$ cat src/rtl/iicmb_wb_sequencer.sv
// iicmb_wb_sequencer
// Wishbone master that drives the IICMB I2C controller (iicmb_m_wb) through its
// CSR/DPR/CMDR registers. It initialises the controller once after reset, then turns
// single-byte I2C requests into controller command steps and reports one response
// for each request.
//
// Ports:
//   clk_i, rst_i             clock, synchronous active-high reset
//   req_valid/req_ready      request handshake (ready only while idle)
//   req_rnw                  1 = read, 0 = write
//   req_slave, req_reg       7-bit slave address, register byte
//   req_wdata                data byte for writes
//   rsp_valid                one-cycle response pulse
//   rsp_rdata, rsp_status    read data, 0 OK / 1 NAK / 2 arbitration lost / 3 error
//   cyc_o, stb_o, we_o,
//   adr_o, dat_o             registered Wishbone master outputs (adr 0 CSR, 1 DPR, 2 CMDR)
//   ack_i, dat_i             Wishbone acknowledge and read data
//   irq_i                    controller interrupt (command done)
module iicmb_wb_sequencer #(
   parameter int unsigned BUS_ID         = 0,
   parameter int unsigned TIMEOUT_CYCLES = 65535
) (
   input  logic       clk_i,
   input  logic       rst_i,
   input  logic       req_valid,
   output logic       req_ready,
   input  logic       req_rnw,
   input  logic [6:0] req_slave,
   input  logic [7:0] req_reg,
   input  logic [7:0] req_wdata,
   output logic       rsp_valid,
   output logic [7:0] rsp_rdata,
   output logic [1:0] rsp_status,
   output logic       cyc_o,
   output logic       stb_o,
   output logic       we_o,
   output logic [1:0] adr_o,
   output logic [7:0] dat_o,
   input  logic       ack_i,
   input  logic [7:0] dat_i,
   input  logic       irq_i
);

   localparam logic [1:0] AdrCsr  = 2'd0;
   localparam logic [1:0] AdrDpr  = 2'd1;
   localparam logic [1:0] AdrCmdr = 2'd2;

   localparam logic [7:0] CsrEnable   = 8'hC0;
   localparam logic [7:0] CmdStart    = 8'h04;
   localparam logic [7:0] CmdStop     = 8'h05;
   localparam logic [7:0] CmdWrite    = 8'h01;
   localparam logic [7:0] CmdReadNack = 8'h03;
   localparam logic [7:0] CmdSetBus   = 8'h06;

   localparam logic [1:0] RspOk  = 2'd0;
   localparam logic [1:0] RspNak = 2'd1;
   localparam logic [1:0] RspAl  = 2'd2;
   localparam logic [1:0] RspErr = 2'd3;

   // Counter value on the last irq-less cycle before the timeout is declared
   localparam logic [15:0] TmoLast = 16'(TIMEOUT_CYCLES - 1);

   typedef enum logic [3:0] {
      StInitCsr, StInitDpr, StInitSetbus, StIdle, StStart, StAddrW, StReg, StData,
      StRstart, StAddrR, StRead, StGetDpr, StStop, StResp
   } state_e;

   // Sub-steps inside a state: optional DPR write (or plain register access),
   // CMDR write, wait for irq, CMDR status read.
   typedef enum logic [1:0] {PhDpr, PhCmd, PhIrq, PhRd} phase_e;

   state_e      state_q;
   phase_e      phase_q;
   logic [15:0] tmo_cnt_q;
   logic [1:0]  stat_q;
   logic        rnw_q;
   logic [6:0]  slave_q;
   logic [7:0]  reg_q;
   logic [7:0]  wdata_q;
   logic [7:0]  rdata_q;

   logic [7:0]  dpr_byte;
   logic [7:0]  cmd_byte;
   logic [1:0]  launch_adr;
   logic        launch_we;
   logic [7:0]  launch_dat;
   logic        tmo_hit;
   logic        step_fin;
   logic [1:0]  step_code;
   state_e      ok_next;
   state_e      fin_state;
   logic [1:0]  fin_stat;

   function automatic phase_e entry_phase(input state_e s);
      case (s)
         StInitSetbus, StStart, StRstart, StRead, StStop: return PhCmd;
         default:                                         return PhDpr;
      endcase
   endfunction

   // Status byte priority: NAK, then AL, then ERR, then DON
   function automatic logic [1:0] decode_status(input logic [7:0] s);
      if (s[6])      return RspNak;
      else if (s[5]) return RspAl;
      else if (s[4]) return RspErr;
      else if (s[7]) return RspOk;
      else           return RspErr;
   endfunction

   // Data and command bytes belonging to the current state
   always_comb begin
      dpr_byte = 8'h00;
      cmd_byte = CmdStop;
      unique case (state_q)
         StInitCsr:         dpr_byte = CsrEnable;
         StInitDpr:         dpr_byte = 8'(BUS_ID);
         StInitSetbus:      cmd_byte = CmdSetBus;
         StStart, StRstart: cmd_byte = CmdStart;
         StAddrW: begin
            dpr_byte = {slave_q, 1'b0};
            cmd_byte = CmdWrite;
         end
         StReg: begin
            dpr_byte = reg_q;
            cmd_byte = CmdWrite;
         end
         StData: begin
            dpr_byte = wdata_q;
            cmd_byte = CmdWrite;
         end
         StAddrR: begin
            dpr_byte = {slave_q, 1'b1};
            cmd_byte = CmdWrite;
         end
         StRead:            cmd_byte = CmdReadNack;
         default:           ;
      endcase
   end

   // Wishbone access to start when the bus is free
   always_comb begin
      launch_adr = AdrCmdr;
      launch_we  = 1'b1;
      launch_dat = cmd_byte;
      unique case (phase_q)
         PhDpr: begin
            launch_adr = (state_q == StInitCsr) ? AdrCsr : AdrDpr;
            launch_we  = (state_q != StGetDpr);
            launch_dat = (state_q == StGetDpr) ? 8'h00 : dpr_byte;
         end
         PhRd: begin
            launch_we  = 1'b0;
            launch_dat = 8'h00;
         end
         default: ;
      endcase
   end

   // Command step completion: status read acknowledged, or irq wait expired
   always_comb begin
      tmo_hit   = (tmo_cnt_q == TmoLast);
      step_fin  = 1'b0;
      step_code = RspOk;
      if (cyc_o && ack_i && phase_q == PhRd) begin
         step_fin  = 1'b1;
         step_code = decode_status(dat_i);
      end else if (!cyc_o && phase_q == PhIrq && !irq_i && tmo_hit) begin
         step_fin  = 1'b1;
         step_code = RspErr;
      end
   end

   always_comb begin
      unique case (state_q)
         StStart:  ok_next = StAddrW;
         StAddrW:  ok_next = StReg;
         StReg:    ok_next = rnw_q ? StRstart : StData;
         StData:   ok_next = StStop;
         StRstart: ok_next = StAddrR;
         StAddrR:  ok_next = StRead;
         StRead:   ok_next = StGetDpr;
         default:  ok_next = StStop;
      endcase
   end

   always_comb begin
      fin_state = state_q;
      fin_stat  = stat_q;
      unique case (state_q)
         StInitSetbus: fin_state = (step_code == RspOk) ? StIdle : StInitCsr;
         StStop: begin
            fin_state = StResp;
            // On a failure path the STOP outcome does not override the first error
            if (stat_q == RspOk) fin_stat = step_code;
         end
         default: begin
            if (step_code == RspOk) begin
               fin_state = ok_next;
            end else begin
               fin_stat  = step_code;
               fin_state = (step_code == RspAl) ? StResp : StStop;
            end
         end
      endcase
   end

   always_ff @(posedge clk_i) begin
      if (rst_i) begin
         state_q    <= StInitCsr;
         phase_q    <= PhDpr;
         tmo_cnt_q  <= 16'd0;
         stat_q     <= RspOk;
         rnw_q      <= 1'b0;
         slave_q    <= 7'd0;
         reg_q      <= 8'd0;
         wdata_q    <= 8'd0;
         rdata_q    <= 8'd0;
         cyc_o      <= 1'b0;
         stb_o      <= 1'b0;
         we_o       <= 1'b0;
         adr_o      <= 2'd0;
         dat_o      <= 8'd0;
         req_ready  <= 1'b0;
         rsp_valid  <= 1'b0;
         rsp_rdata  <= 8'd0;
         rsp_status <= 2'd0;
      end else begin
         rsp_valid <= 1'b0;

         if (step_fin) begin
            state_q <= fin_state;
            phase_q <= entry_phase(fin_state);
            stat_q  <= fin_stat;
            if (fin_state == StResp) begin
               rsp_valid  <= 1'b1;
               rsp_status <= fin_stat;
               rsp_rdata  <= (fin_stat == RspOk) ? rdata_q : 8'h00;
            end
            if (fin_state == StIdle) req_ready <= 1'b1;
         end

         if (cyc_o) begin
            if (ack_i) begin
               // Drop the bus for at least one cycle after every access
               cyc_o <= 1'b0;
               stb_o <= 1'b0;
               we_o  <= 1'b0;
               adr_o <= 2'd0;
               dat_o <= 8'd0;
               unique case (phase_q)
                  PhDpr: begin
                     case (state_q)
                        StInitCsr: state_q <= StInitDpr;
                        StInitDpr: begin
                           state_q <= StInitSetbus;
                           phase_q <= PhCmd;
                        end
                        StGetDpr: begin
                           rdata_q <= dat_i;
                           state_q <= StStop;
                           phase_q <= PhCmd;
                        end
                        default:   phase_q <= PhCmd;
                     endcase
                  end
                  PhCmd: begin
                     tmo_cnt_q <= 16'd0;
                     phase_q   <= PhIrq;
                  end
                  default: ;
               endcase
            end
         end else begin
            unique case (state_q)
               StIdle: begin
                  if (req_valid && req_ready) begin
                     rnw_q     <= req_rnw;
                     slave_q   <= req_slave;
                     reg_q     <= req_reg;
                     wdata_q   <= req_wdata;
                     rdata_q   <= 8'h00;
                     stat_q    <= RspOk;
                     req_ready <= 1'b0;
                     state_q   <= StStart;
                     phase_q   <= PhCmd;
                  end
               end
               StResp: begin
                  state_q   <= StIdle;
                  req_ready <= 1'b1;
               end
               default: begin
                  if (phase_q == PhIrq) begin
                     if (irq_i) begin
                        phase_q <= PhRd;
                     end else if (!tmo_hit) begin
                        tmo_cnt_q <= tmo_cnt_q + 16'd1;
                     end
                  end else begin
                     cyc_o <= 1'b1;
                     stb_o <= 1'b1;
                     we_o  <= launch_we;
                     adr_o <= launch_adr;
                     dat_o <= launch_dat;
                  end
               end
            endcase
         end
      end
   end

endmodule

$ cat config.mk
export PLATFORM = ihp-sg13g2
export DESIGN_NAME = iicmb_wb_sequencer
export DESIGN_NICKNAME = d
export VERILOG_FILES = /design/src/rtl/iicmb_wb_sequencer.sv
export SDC_FILE = /design/constraint.sdc
export NUM_CORES = 1
export LEC_CHECK = 0
export ABC_AREA = 1
export BUFFER_PORTS_ARGS = -buffer_cell sg13g2_buf_4
export CORE_AREA = 20 20 133 136
export DETAILED_ROUTE_END_ITERATION = 6
export DIE_AREA = 0 0 153 156
export GPL_ROUTABILITY_DRIVEN = 1
export HOLD_SLACK_MARGIN = 0.12
export PLACE_DENSITY = 0.95
export SLEW_MARGIN = 15
export SYNTH_ARGS = -nofsm -noshare
export SYNTH_HDL_FRONTEND = slang
export SYNTH_SLANG_ARGS = --single-unit
$ cat constraint.sdc
create_clock -name clk_i -period 2.8 [get_ports clk_i]
set_input_delay 0.7 -clock clk_i [delete_from_list [all_inputs] [get_ports clk_i]]
set_output_delay 0.7 -clock clk_i [all_outputs]
set_load 0.02 [all_outputs]
==> flow_summary.yaml, run 1 <==
clock_tree:
  post_cts.resized_instances: 0
  number_of_clock_buffers_inserted_by_tritoncts: 17
  cts.path.max_buffers: 2
  clk_root_buffer_cell: "sg13g2_buf_4"
  cts_hold_buf: 0
  cts.repair_timing.setup_buffer_count: 0
  cts.clk_slew.worst_paths_ns: 0.04
  tritoncts: "built"
  h_tree_lvls: 4
  worst_skew_pair.late_latency_ns: 0.33
  clock-sinks: 81
grt:
  global_route.overflow_total: 0
  grt_first_pass_wirelength_um: 24900
  track_usage_pct: 9.12
  grt_start_max_net_pins: 17
  grt_pass1_vias: 3914
  antenna_violations_before_repair: 0
layout:
  drive_gt1_share_pct: 14.6
  final_cell_area_mm2: 0.00957
  finalNetCount: 729
  antenna_cells_inserted: 0
  syn2layout_area_growth_pct: 24.7
routing:
  antenna_left: 0
  tritonroute_pass_1_iters: 5
  post-route-drc-count: 0
  wl_um: 15800
  detail_route.vias_per_cell: 5.74
  wl_per_cell_um: 22.4
  detailedRoute.firstIterationViolations: 323
  routed-via-count: 4049
synth:
  synthTopCellsByArea: "sg13g2_dfrbpq_1 (52%), sg13g2_a21oi_1 (8.9%), sg13g2_nand2_1 (7.7%), sg13g2_o21ai_1 (6.7%), sg13g2_nor2_1 (5.2%)"
  synth.ff_latch_count: 81
  yosys.area.top_type_share_pct: 51.7
  ys_warn_count: 1
  ys_dominant_reg_cell: "sg13g2_dfrbpq_1"
  synth_mux_area_share_pct: 0
  synthDistinctLibCells: 29
  avgSynthCellArea_um2: 14.5
  post_synth_xor_area_fraction_pct: 0
  syn_area_mm2: 0.00767
  largest_family_of_logic_cells_by_synthesized_area: "simple AND/OR/NAND/NOR gates"
  postSynthCellCount: 528
  synth_compound_gate_area_share_pct: 17.9
  yosys-top-cells-count: "sg13g2_dfrbpq_1 (81), sg13g2_nand2_1 (81), sg13g2_a21oi_1 (75), sg13g2_inv_1 (64), sg13g2_o21ai_1 (57)"
  synth_largest_area_cell: "sg13g2_dfrbpq_1"
  synth_simple_gate_area_share_pct: 22.3
  synth.yosys.seq_area_share_pct: 51.7
power:
  worst_ir_drop_vdd_mv: 3.93
  power.leakage_nw: 231
  pwr_density_cell_mw_per_mm2: 258
run_status:
  failing_checks: "fanout limit"
  outcome: "complete, but fails checks"
sta:
  setup_viol: 0
  setup-tns-final_ns: 0
  finalCritPeriodShare_pct: 64.9
  fin_worst_skew_ns: 0.00473
  hold_violations_final: 0
  timing_worst_slew_pin_value_ns: 0.695
  worst_slack_on_hold_paths_ns: 0.291
  period_needed_ns: 1.82
  fanout_violations: 1
  setup_repair_after_global_routing_missed_its_margin: "no"
  maxSlewViolCount: 0
  slew_hr_pct: 72.3
  achievable_frequency_mhz: 550
worst_setup_path:
  critical_path.max_stage_delay_ns: 0.21
  crit_path_frequent_cell: "sg13g2_buf_1"
  worst_path_dominant_cell_family: "buffers and inverters"
  timing_worst_setup_path_type: "flop to flop"
  crit_path_start_kind: "flop"
  worstSetupEndpointType: "flop"
  worstPathBufferInverterCount: 6
  worst-endpoint-required_ns: 3.00
  critical-path-slowest-cell: "sg13g2_dfrbpq_1"
  worst_ep_arrival_time_ns: 2.02
  cell_by_cell_trace_of_the_critical_path: "buf_1 -> inv_1 -> and3_1 -> nand2_1 -> buf_1 -> buf_1 -> buf_1 -> buf_1 -> o21ai_1 -> a21oi_1"
  crit_fanout: 8
floorplanning:
  floorplan.initialDensity_pct: 62.1
  floorplan.die_area_mm2: 0.0239
  placeableCoreArea_mm2: 0.0124
  die_w_um: 153
  io_pins: 62
  nWellTaps: 0
  floorplan.rows: 29
  die_h_um: 156
min_path:
  hold_path.class: "flop to flop"
place:
  gp_congestion: 0.506
  hpwl_after_detailed_placement_um: 12700
  numPortBuffers: 61
  post_dp_cell_area_mm2: 0.00910
flow_run:
  max-cap-violations: 0
[layout make-up]
class	instances	area, µm²
multi-input cells	356	3090
repair buffers	85	1060
clock inverters	15	81.6
inverters	70	392
tie cells	81	588
clock buffers	17	392
fillers	543	2800
flip-flops and latches	81	3970
[layout by cell type (no fill, tap or decap), types with 2 or more instances in the layout]
master / Yosys / layout
sg13g2_buf_1: 14 / 23
sg13g2_buf_4: 1 / 62
sg13g2_a22oi_1: 10 / 10
sg13g2_nor2_1: 55 / 55
sg13g2_inv_2: 6 / 6
sg13g2_nor2_2: 8 / 8
sg13g2_tiehi: 1 / 81
sg13g2_inv_1: 64 / 79
sg13g2_o21ai_1: 57 / 57
sg13g2_a21oi_1: 75 / 75
sg13g2_nand2b_1: 4 / 4
sg13g2_nand2_2: 6 / 6
sg13g2_nand3b_1: 2 / 2
sg13g2_buf_8: 4 / 16
sg13g2_nand2_1: 81 / 81
sg13g2_and3_1: 2 / 2
sg13g2_dfrbpq_1: 81 / 81
sg13g2_nor2b_2: 2 / 2
sg13g2_nor2b_1: 9 / 9
sg13g2_nand3_1: 20 / 20
sg13g2_nor3_1: 15 / 15
sg13g2_nor4_1: 2 / 2
sg13g2_a221oi_1: 3 / 3
[per-stage QoR]
step                      utilization, %  std cells  total power, mW  setup slack [ns]
after floorplan                        -        608             1.66              1.11
after global placement              73.6        673             1.72             0.862
after detailed placement            73.6        673             1.72             0.735
after CTS                           77.4        705             2.47             0.984
after global routing                77.4        705             2.53             0.815
final                               77.4        705             2.47             0.982
[path summary, 6_finish.rpt]
check                           startpoint  depth (start not counted)  slack [ns]  endpoint
worst max-delay path                 cyc_o                         10        0.98  reg_q[7]
worst min-delay path              reg_q[6]                          2        0.29  reg_q[6]
worst max register to register       cyc_o                         10        0.98  reg_q[7]
worst min register to register    reg_q[6]                          2        0.29  reg_q[6]
[cell families after synthesis]
family | after synthesis
DFF | 81
buffers and inverters | 90
AOI/OAI and AO/OA | 147
and+or+nand+nor | 209
other | 1
[report_power, final]
part / switching, mW / internal, mW
logic: 0.0738 / 0.0490
clock network: 0.314 / 0.447
registers: 0.00562 / 1.58
[registers in the layout (all words and copies together), names as in the netlist, 2 cells and up]
register and count:
rsp_status 2, adr_o 2, dat_o 8, rsp_rdata 8, stat_q 2, reg_q 8, slave_q 7, tmo_cnt_q 16
phase_q 2, wdata_q 8, state_q 4, rdata_q 8
[worst reg2reg max path, delay by kind of cell, from the launching register on]
kind / cells / stage delay, ns
AOI/OAI and AO/OA: 2 / 0.19
DFF: 1 / 0.21
and+or+nand+nor: 2 / 0.17
buffers and inverters: 6 / 1.10
[per-layer routing]
metal   routed length, µm  track usage [%]  vias up
Metal1                  -                -     2056
Metal5                 56                0        -
Metal2               8690             25.7     1797
Metal3               6190             12.5      188
Metal4                829            0.136        8
Note: power is estimated with default switching activity, not from simulation.
==> run 2: changes to the inputs <==
Settings changed: CORE_AREA 20 20 133 136 to 20 20 143 146, DIE_AREA 0 0 153 156 to 0 0 163 166, PLACE_DENSITY 0.95 to 0.87.
Clock period 2.8 ns to 1.5 ns, I/O delays scaled along.
==> run 2 against run 1 <==
The flow still finishes with violations (fanout limit). Fmax increased by 25%. Wire length rose by 2.8%. Utilization shrank 9.5 points. Cell count up 5.2%. Largest cell class unchanged. Critical endpoint is now rsp_rdata[3]. Die area increased by 13%. Non-clock buffer count grew 37. Worst setup slack worse by 0.93 ns.
==> flow_summary.yaml, run 2 (same netlist as run 1, synthesis figures left out) <==
place:
  post_dp_cell_area_mm2: 0.00930
  gp_congestion: 0.496
  dp_worst_setup_slack_ns: -0.0642
  numPortBuffers: 61
  hpwl_after_detailed_placement_um: 12400
clock_tree:
  cts_hold_buf: 0
  tritoncts: "built"
  cts.clk_slew.worst_paths_ns: 0.04
  worst_skew_pair.late_latency_ns: 0.34
  number_of_clock_buffers_inserted_by_tritoncts: 17
  cts.path.max_buffers: 2
  clk_root_buffer_cell: "sg13g2_buf_4"
  clock-sinks: 81
  h_tree_lvls: 4
layout:
  finalNetCount: 766
  antenna_cells_inserted: 0
  top_register: "tmo_cnt_q"
  mostFrequentLayoutCell: "sg13g2_tiehi"
  max_ffs_per_register: 16
  layout_common_cells: "sg13g2_tiehi (81), sg13g2_inv_1 (76), sg13g2_nand2_1 (71), sg13g2_a21oi_1 (70), sg13g2_dfrbpq_1 (68)"
  final_cell_area_mm2: 0.0100
  drive_gt1_share_pct: 20.8
  nFillCells: 708
  syn2layout_area_growth_pct: 30.9
routing:
  wl_um: 16200
  detailedRoute.firstIterationViolations: 295
  post-route-drc-count: 0
  antenna_left: 0
  tritonroute_pass_1_iters: 6
  routed-via-count: 4113
  wl_per_cell_um: 21.8
  detail_route.vias_per_cell: 5.54
worst_setup_path:
  timing_worst_setup_path_type: "flop to flop"
  critical_path.max_stage_delay_ns: 0.21
  cell_by_cell_trace_of_the_critical_path: "nand2_2 -> nor2_2 -> nand2_2 -> nor2_2 -> nand2_2 -> nand3_1 -> nor2_1 -> nor2b_2 -> nand2_2 -> nor2_2 -> inv_2 -> buf_4 -> a21oi_1 -> nor2_1"
  worst_ep_arrival_time_ns: 1.67
  crit_path_start_kind: "flop"
  worst_path_dominant_cell_family: "simple AND/OR/NAND/NOR gates"
  crit_path_frequent_cell: "sg13g2_nand2_2"
  worst-endpoint-required_ns: 1.71
  worstSetupEndpointType: "flop"
  critical-path-slowest-cell: "sg13g2_dfrbpq_2"
  crit_fanout: 8
  worstPathBufferInverterCount: 2
grt:
  grt_first_pass_wirelength_um: 24700
  groute.layer.metal3.usage_pct: 10.9
  global_route.overflow_total: 0
  track_usage_pct: 7.90
  globalRoutemetal4Util_pct: 0.0823
  grt_busiest_layer: "Metal2"
  grt_pass1_vias: 3910
  global_routing_usage_on_metal2_pct: 21.9
  antenna_violations_before_repair: 0
  grt_start_max_net_pins: 17
sta:
  fin_ws_ns: 0.0481
  setup_viol: 0
  worst_slack_on_hold_paths_ns: 0.178
  timing_worst_slew_pin_value_ns: 0.285
  fanout_violations: 1
  maxSlewViolCount: 0
  slew_hr_pct: 88.6
  period_needed_ns: 1.45
  achievable_frequency_mhz: 689
  hold_violations_final: 0
  fin_worst_skew_ns: 0.00970
  setup-tns-final_ns: 0
  finalCritPeriodShare_pct: 96.8
floorplanning:
  die_h_um: 166
  placeableCoreArea_mm2: 0.0148
  floorplan.initialDensity_pct: 51.8
  floorplan.rows: 32
  nWellTaps: 0
  floorplan.die_area_mm2: 0.0271
  io_pins: 62
  die_w_um: 163
flow_run:
  max-cap-violations: 0
run_status:
  failing_checks: "fanout limit"
  outcome: "complete, but fails checks"
power:
  worst_ir_drop_vdd_mv: 8.80
  totalPowerFinal_mw: 4.62
  pwr_density_cell_mw_per_mm2: 460
  power.leakage_nw: 361
min_path:
  hold_path.class: "input pin to flop"
run 2: cell type report:
class / count / area [µm²] / area share [%]
clock buffer: 17 / 392 / 3.90
clock inverter: 15 / 81.6 / 0.813
timing repair buffer: 122 / 1390 / 13.9
multi-input combinational: 356 / 3200 / 31.9
inverter: 70 / 397 / 3.96
sequential: 81 / 3990 / 39.7
tie: 81 / 588 / 5.85
run 2: per-layer routing:
metal   routed length [µm]  vias up
Metal5                   0        -
Metal4                 866        0
Metal3                6210      172
Metal2                9140     1810
Metal1                   -     2131
run 2: repair_timing:
| item | CTS | global route |
|---|---|---|
| setup buffers | 0 | 11 |
| pin swaps | 0 | 7 |
| endpoints found under the setup margin | 2 | 20 |
| resized for setup | 1 | 46 |
run 2: worst paths after layout:
kind                            slack, ns  cells after the start           end         start
worst max-delay path                 0.05                     14  rsp_rdata[3]  tmo_cnt_q[5]
worst min-delay path                 0.18                      2         cyc_o         rst_i
worst max register to register       0.05                     14  rsp_rdata[3]  tmo_cnt_q[5]
worst min register to register       0.29                      2    wdata_q[5]    wdata_q[5]
run 2: stage by stage:
| stage | instances | util (%) |
|---|---|---|
| detailed placement | 699 | 62.8 |
| floorplan | 608 | - |
| global placement | 699 | 62.8 |
| finish | 742 | 67.8 |
| CTS | 731 | 66.0 |
| global route | 742 | 67.8 |
run 2: power by group:
part / internal, mW / switching, mW
Combinational: 0.0959 / 0.139
Sequential: 2.95 / 0.0130
Clock: 0.834 / 0.594
Total: 3.88 / 0.746
==> run 3: changes to the inputs <==
Settings changed: RECOVER_POWER from default to 50.
==> run 3 against run 2 <==
The flow still finishes with violations (fanout limit). Clock skew fell by 0.00053 ns. Register-to-register slack about the same. Critical path type unchanged. Global-route usage is the same. Utilization is 1.2 points lower. Critical path depth did not move. Cell area fell by 1.8%. Count of clock-buffer cells in the layout unchanged. Sequential share of layout area rose by 0.75 points. Via count increased by 1.1%. Power decreased by 0.15%. Combinational power decreased by 5%. Sequential power hardly changed.
==> flow_summary.yaml, run 3 (same netlist as run 1, synthesis figures left out) <==
worst_setup_path:
  worstPathBufferInverterCount: 2
  worst-r2r-cell-count: 14
  r2r_end: "rsp_rdata[3]"
  critical_path.max_stage_delay_ns: 0.21
  worst_ep_arrival_time_ns: 1.67
  critical-path-slowest-cell: "sg13g2_dfrbpq_2"
  timing_worst_setup_path_type: "flop to flop"
  worst-endpoint-required_ns: 1.72
  crit_path_start_kind: "flop"
  start_of_the_worst_register_to_register_path: "tmo_cnt_q[5]"
  worst-r2r-setup-slack_ns: 0.05
  worst_path_dominant_cell_family: "simple AND/OR/NAND/NOR gates"
  crit_path_frequent_cell: "sg13g2_nand2_2"
  cell_by_cell_trace_of_the_critical_path: "nand2_2 -> nor2_2 -> nand2_2 -> nor2_2 -> nand2_2 -> nand3_1 -> nor2_1 -> nor2b_2 -> nand2_2 -> nor2_2 -> inv_2 -> buf_4 -> a21oi_1 -> nor2_1"
  worstSetupEndpointType: "flop"
  crit_fanout: 8
grt:
  globalRoutemetal4Util_pct: 0.0823
  global_routing_usage_on_metal2_pct: 21.9
  global_route.overflow_total: 0
  grt_first_pass_wirelength_um: 24700
  grt_busiest_layer: "Metal2"
  antenna_violations_before_repair: 0
  track_usage_pct: 7.90
  groute.layer.metal3.usage_pct: 10.9
  grt_pass1_vias: 3910
  grt_start_max_net_pins: 17
floorplanning:
  placeableCoreArea_mm2: 0.0148
  floorplan.rows: 32
  nWellTaps: 0
  die_h_um: 166
  floorplan.die_area_mm2: 0.0271
  floorplan.initialDensity_pct: 51.8
  die_w_um: 163
  io_pins: 62
place:
  dp.cells: 699
  numPortBuffers: 61
  gp_congestion: 0.496
  hpwl_after_detailed_placement_um: 12400
routing:
  wl_um: 16200
  wl_per_cell_um: 21.9
  detailedRoute.firstIterationViolations: 288
  antenna_left: 0
  routed-via-count: 4158
  post-route-drc-count: 0
  detail_route.vias_per_cell: 5.60
  tritonroute_pass_1_iters: 5
layout:
  top_register: "tmo_cnt_q"
  final_instance_count_excl_fillers: 742
  mostFrequentLayoutCell: "sg13g2_tiehi"
  antenna_cells_inserted: 0
  drive_gt1_share_pct: 17.1
  syn2layout_area_growth_pct: 28.5
  finalNetCount: 766
  register_area_mm2: 0.00399
  nFillCells: 727
  multi_input_area_mm2: 0.00320
  max_ffs_per_register: 16
  layout_common_cells: "sg13g2_tiehi (81), sg13g2_buf_1 (79), sg13g2_inv_1 (76), sg13g2_nand2_1 (71), sg13g2_a21oi_1 (70)"
sta:
  fin_worst_skew_ns: 0.00917
  achievable_frequency_mhz: 688
  maxSlewViolCount: 0
  timing_worst_slew_pin_value_ns: 0.284
  period_needed_ns: 1.45
  hold_violations_final: 0
  setup_viol: 0
  fanout_violations: 1
  finalCritPeriodShare_pct: 96.9
  slew_hr_pct: 88.7
min_path:
  hold_path.class: "input pin to flop"
  min-delay-start: "rst_i"
  hold_depth: 2
  whs_endpoint: "cyc_o"
clock_tree:
  clk_root_buffer_cell: "sg13g2_buf_4"
  h_tree_lvls: 4
  number_of_clock_buffers_inserted_by_tritoncts: 17
  worst_skew_pair.late_latency_ns: 0.34
  clock-sinks: 81
  cts.clk_slew.worst_paths_ns: 0.04
  cts.path.max_buffers: 2
  tritoncts: "built"
  cts_hold_buf: 0
run_status:
  outcome: "complete, but fails checks"
  failing_checks: "fanout limit"
power:
  totalPowerFinal_mw: 4.62
  pwr_density_cell_mw_per_mm2: 468
  power.leakage_nw: 365
  worst_ir_drop_vdd_mv: 8.94
flow_run:
  max-cap-violations: 0
-- run 3: cell count changes in the layout (fill, tap and decap cells not counted) --
cell and delta:
sg13g2_buf_4 -25, sg13g2_buf_1 +27, sg13g2_buf_2 -2
-- run 3: through the flow --
step / setup slack, ns / instance area (µm²) / utilization [%] / hold WS [ns] / setup TNS (ns)
6_report: 0.0470 / 9860 / 66.6 / 0.176 / 0
2_1_floorplan: 0.136 / 8250 / - / 0.265 / 0
3_3_place_gp: 0.0319 / 9300 / 62.8 / 0.275 / 0
3_5_place_dp: -0.0642 / 9300 / 62.8 / 0.277 / -0.428
4_1_cts: 0.00268 / 9780 / 66.0 / 0.174 / 0
5_1_grt: -0.0475 / 9860 / 66.6 / 0.156 / -0.355
-- run 3: how the worst max path moves through the flow --
stage,cells after the start,endpoint,slack [ns],start
after floorplan,11,rsp_status[0],0.14,ack_i
after global placement,12,rsp_rdata[3],0.03,ack_i
after detailed placement,12,rsp_rdata[0],-0.06,dat_i[4]
after CTS,13,rsp_status[0],0.003,tmo_cnt_q[5]
after global routing,14,rsp_rdata[3],-0.05,tmo_cnt_q[5]
final,14,rsp_rdata[3],0.05,tmo_cnt_q[5]
-- run 3: report_power, final --
part	internal (mW)	switching [mW]
Sequential	2.95	0.0120
Clock	0.835	0.598
Combinational	0.0851	0.139
Total	3.87	0.749
-- run 3: cell type report --
| class | instances | share of cell area, % |
|---|---|---|
| Timing Repair Buffer | 122 | 12.3 |
| Clock inverter | 15 | 0.828 |
| Sequential cell | 81 | 40.5 |
| Clock buffer | 17 | 3.97 |
| Tie cell | 81 | 5.96 |
| Inverter | 70 | 4.03 |
| Multi-Input combinational cell | 356 | 32.5 |
-- run 3: per-layer routing --
metal	part of all wire (%)	routed length [µm]	vias to the layer above
Metal2	56	9070	1831
Metal3	38	6210	194
Metal4	5.8	940	2
Metal1	-	-	2131
Metal5	0.012	2	-
-- run 3: repair_timing --
item,CTS,global route
gates resized for setup,1,46
pin swaps,0,7
hold endpoints to repair,0,0
setup buffers,0,11
setup endpoints to repair,2,20
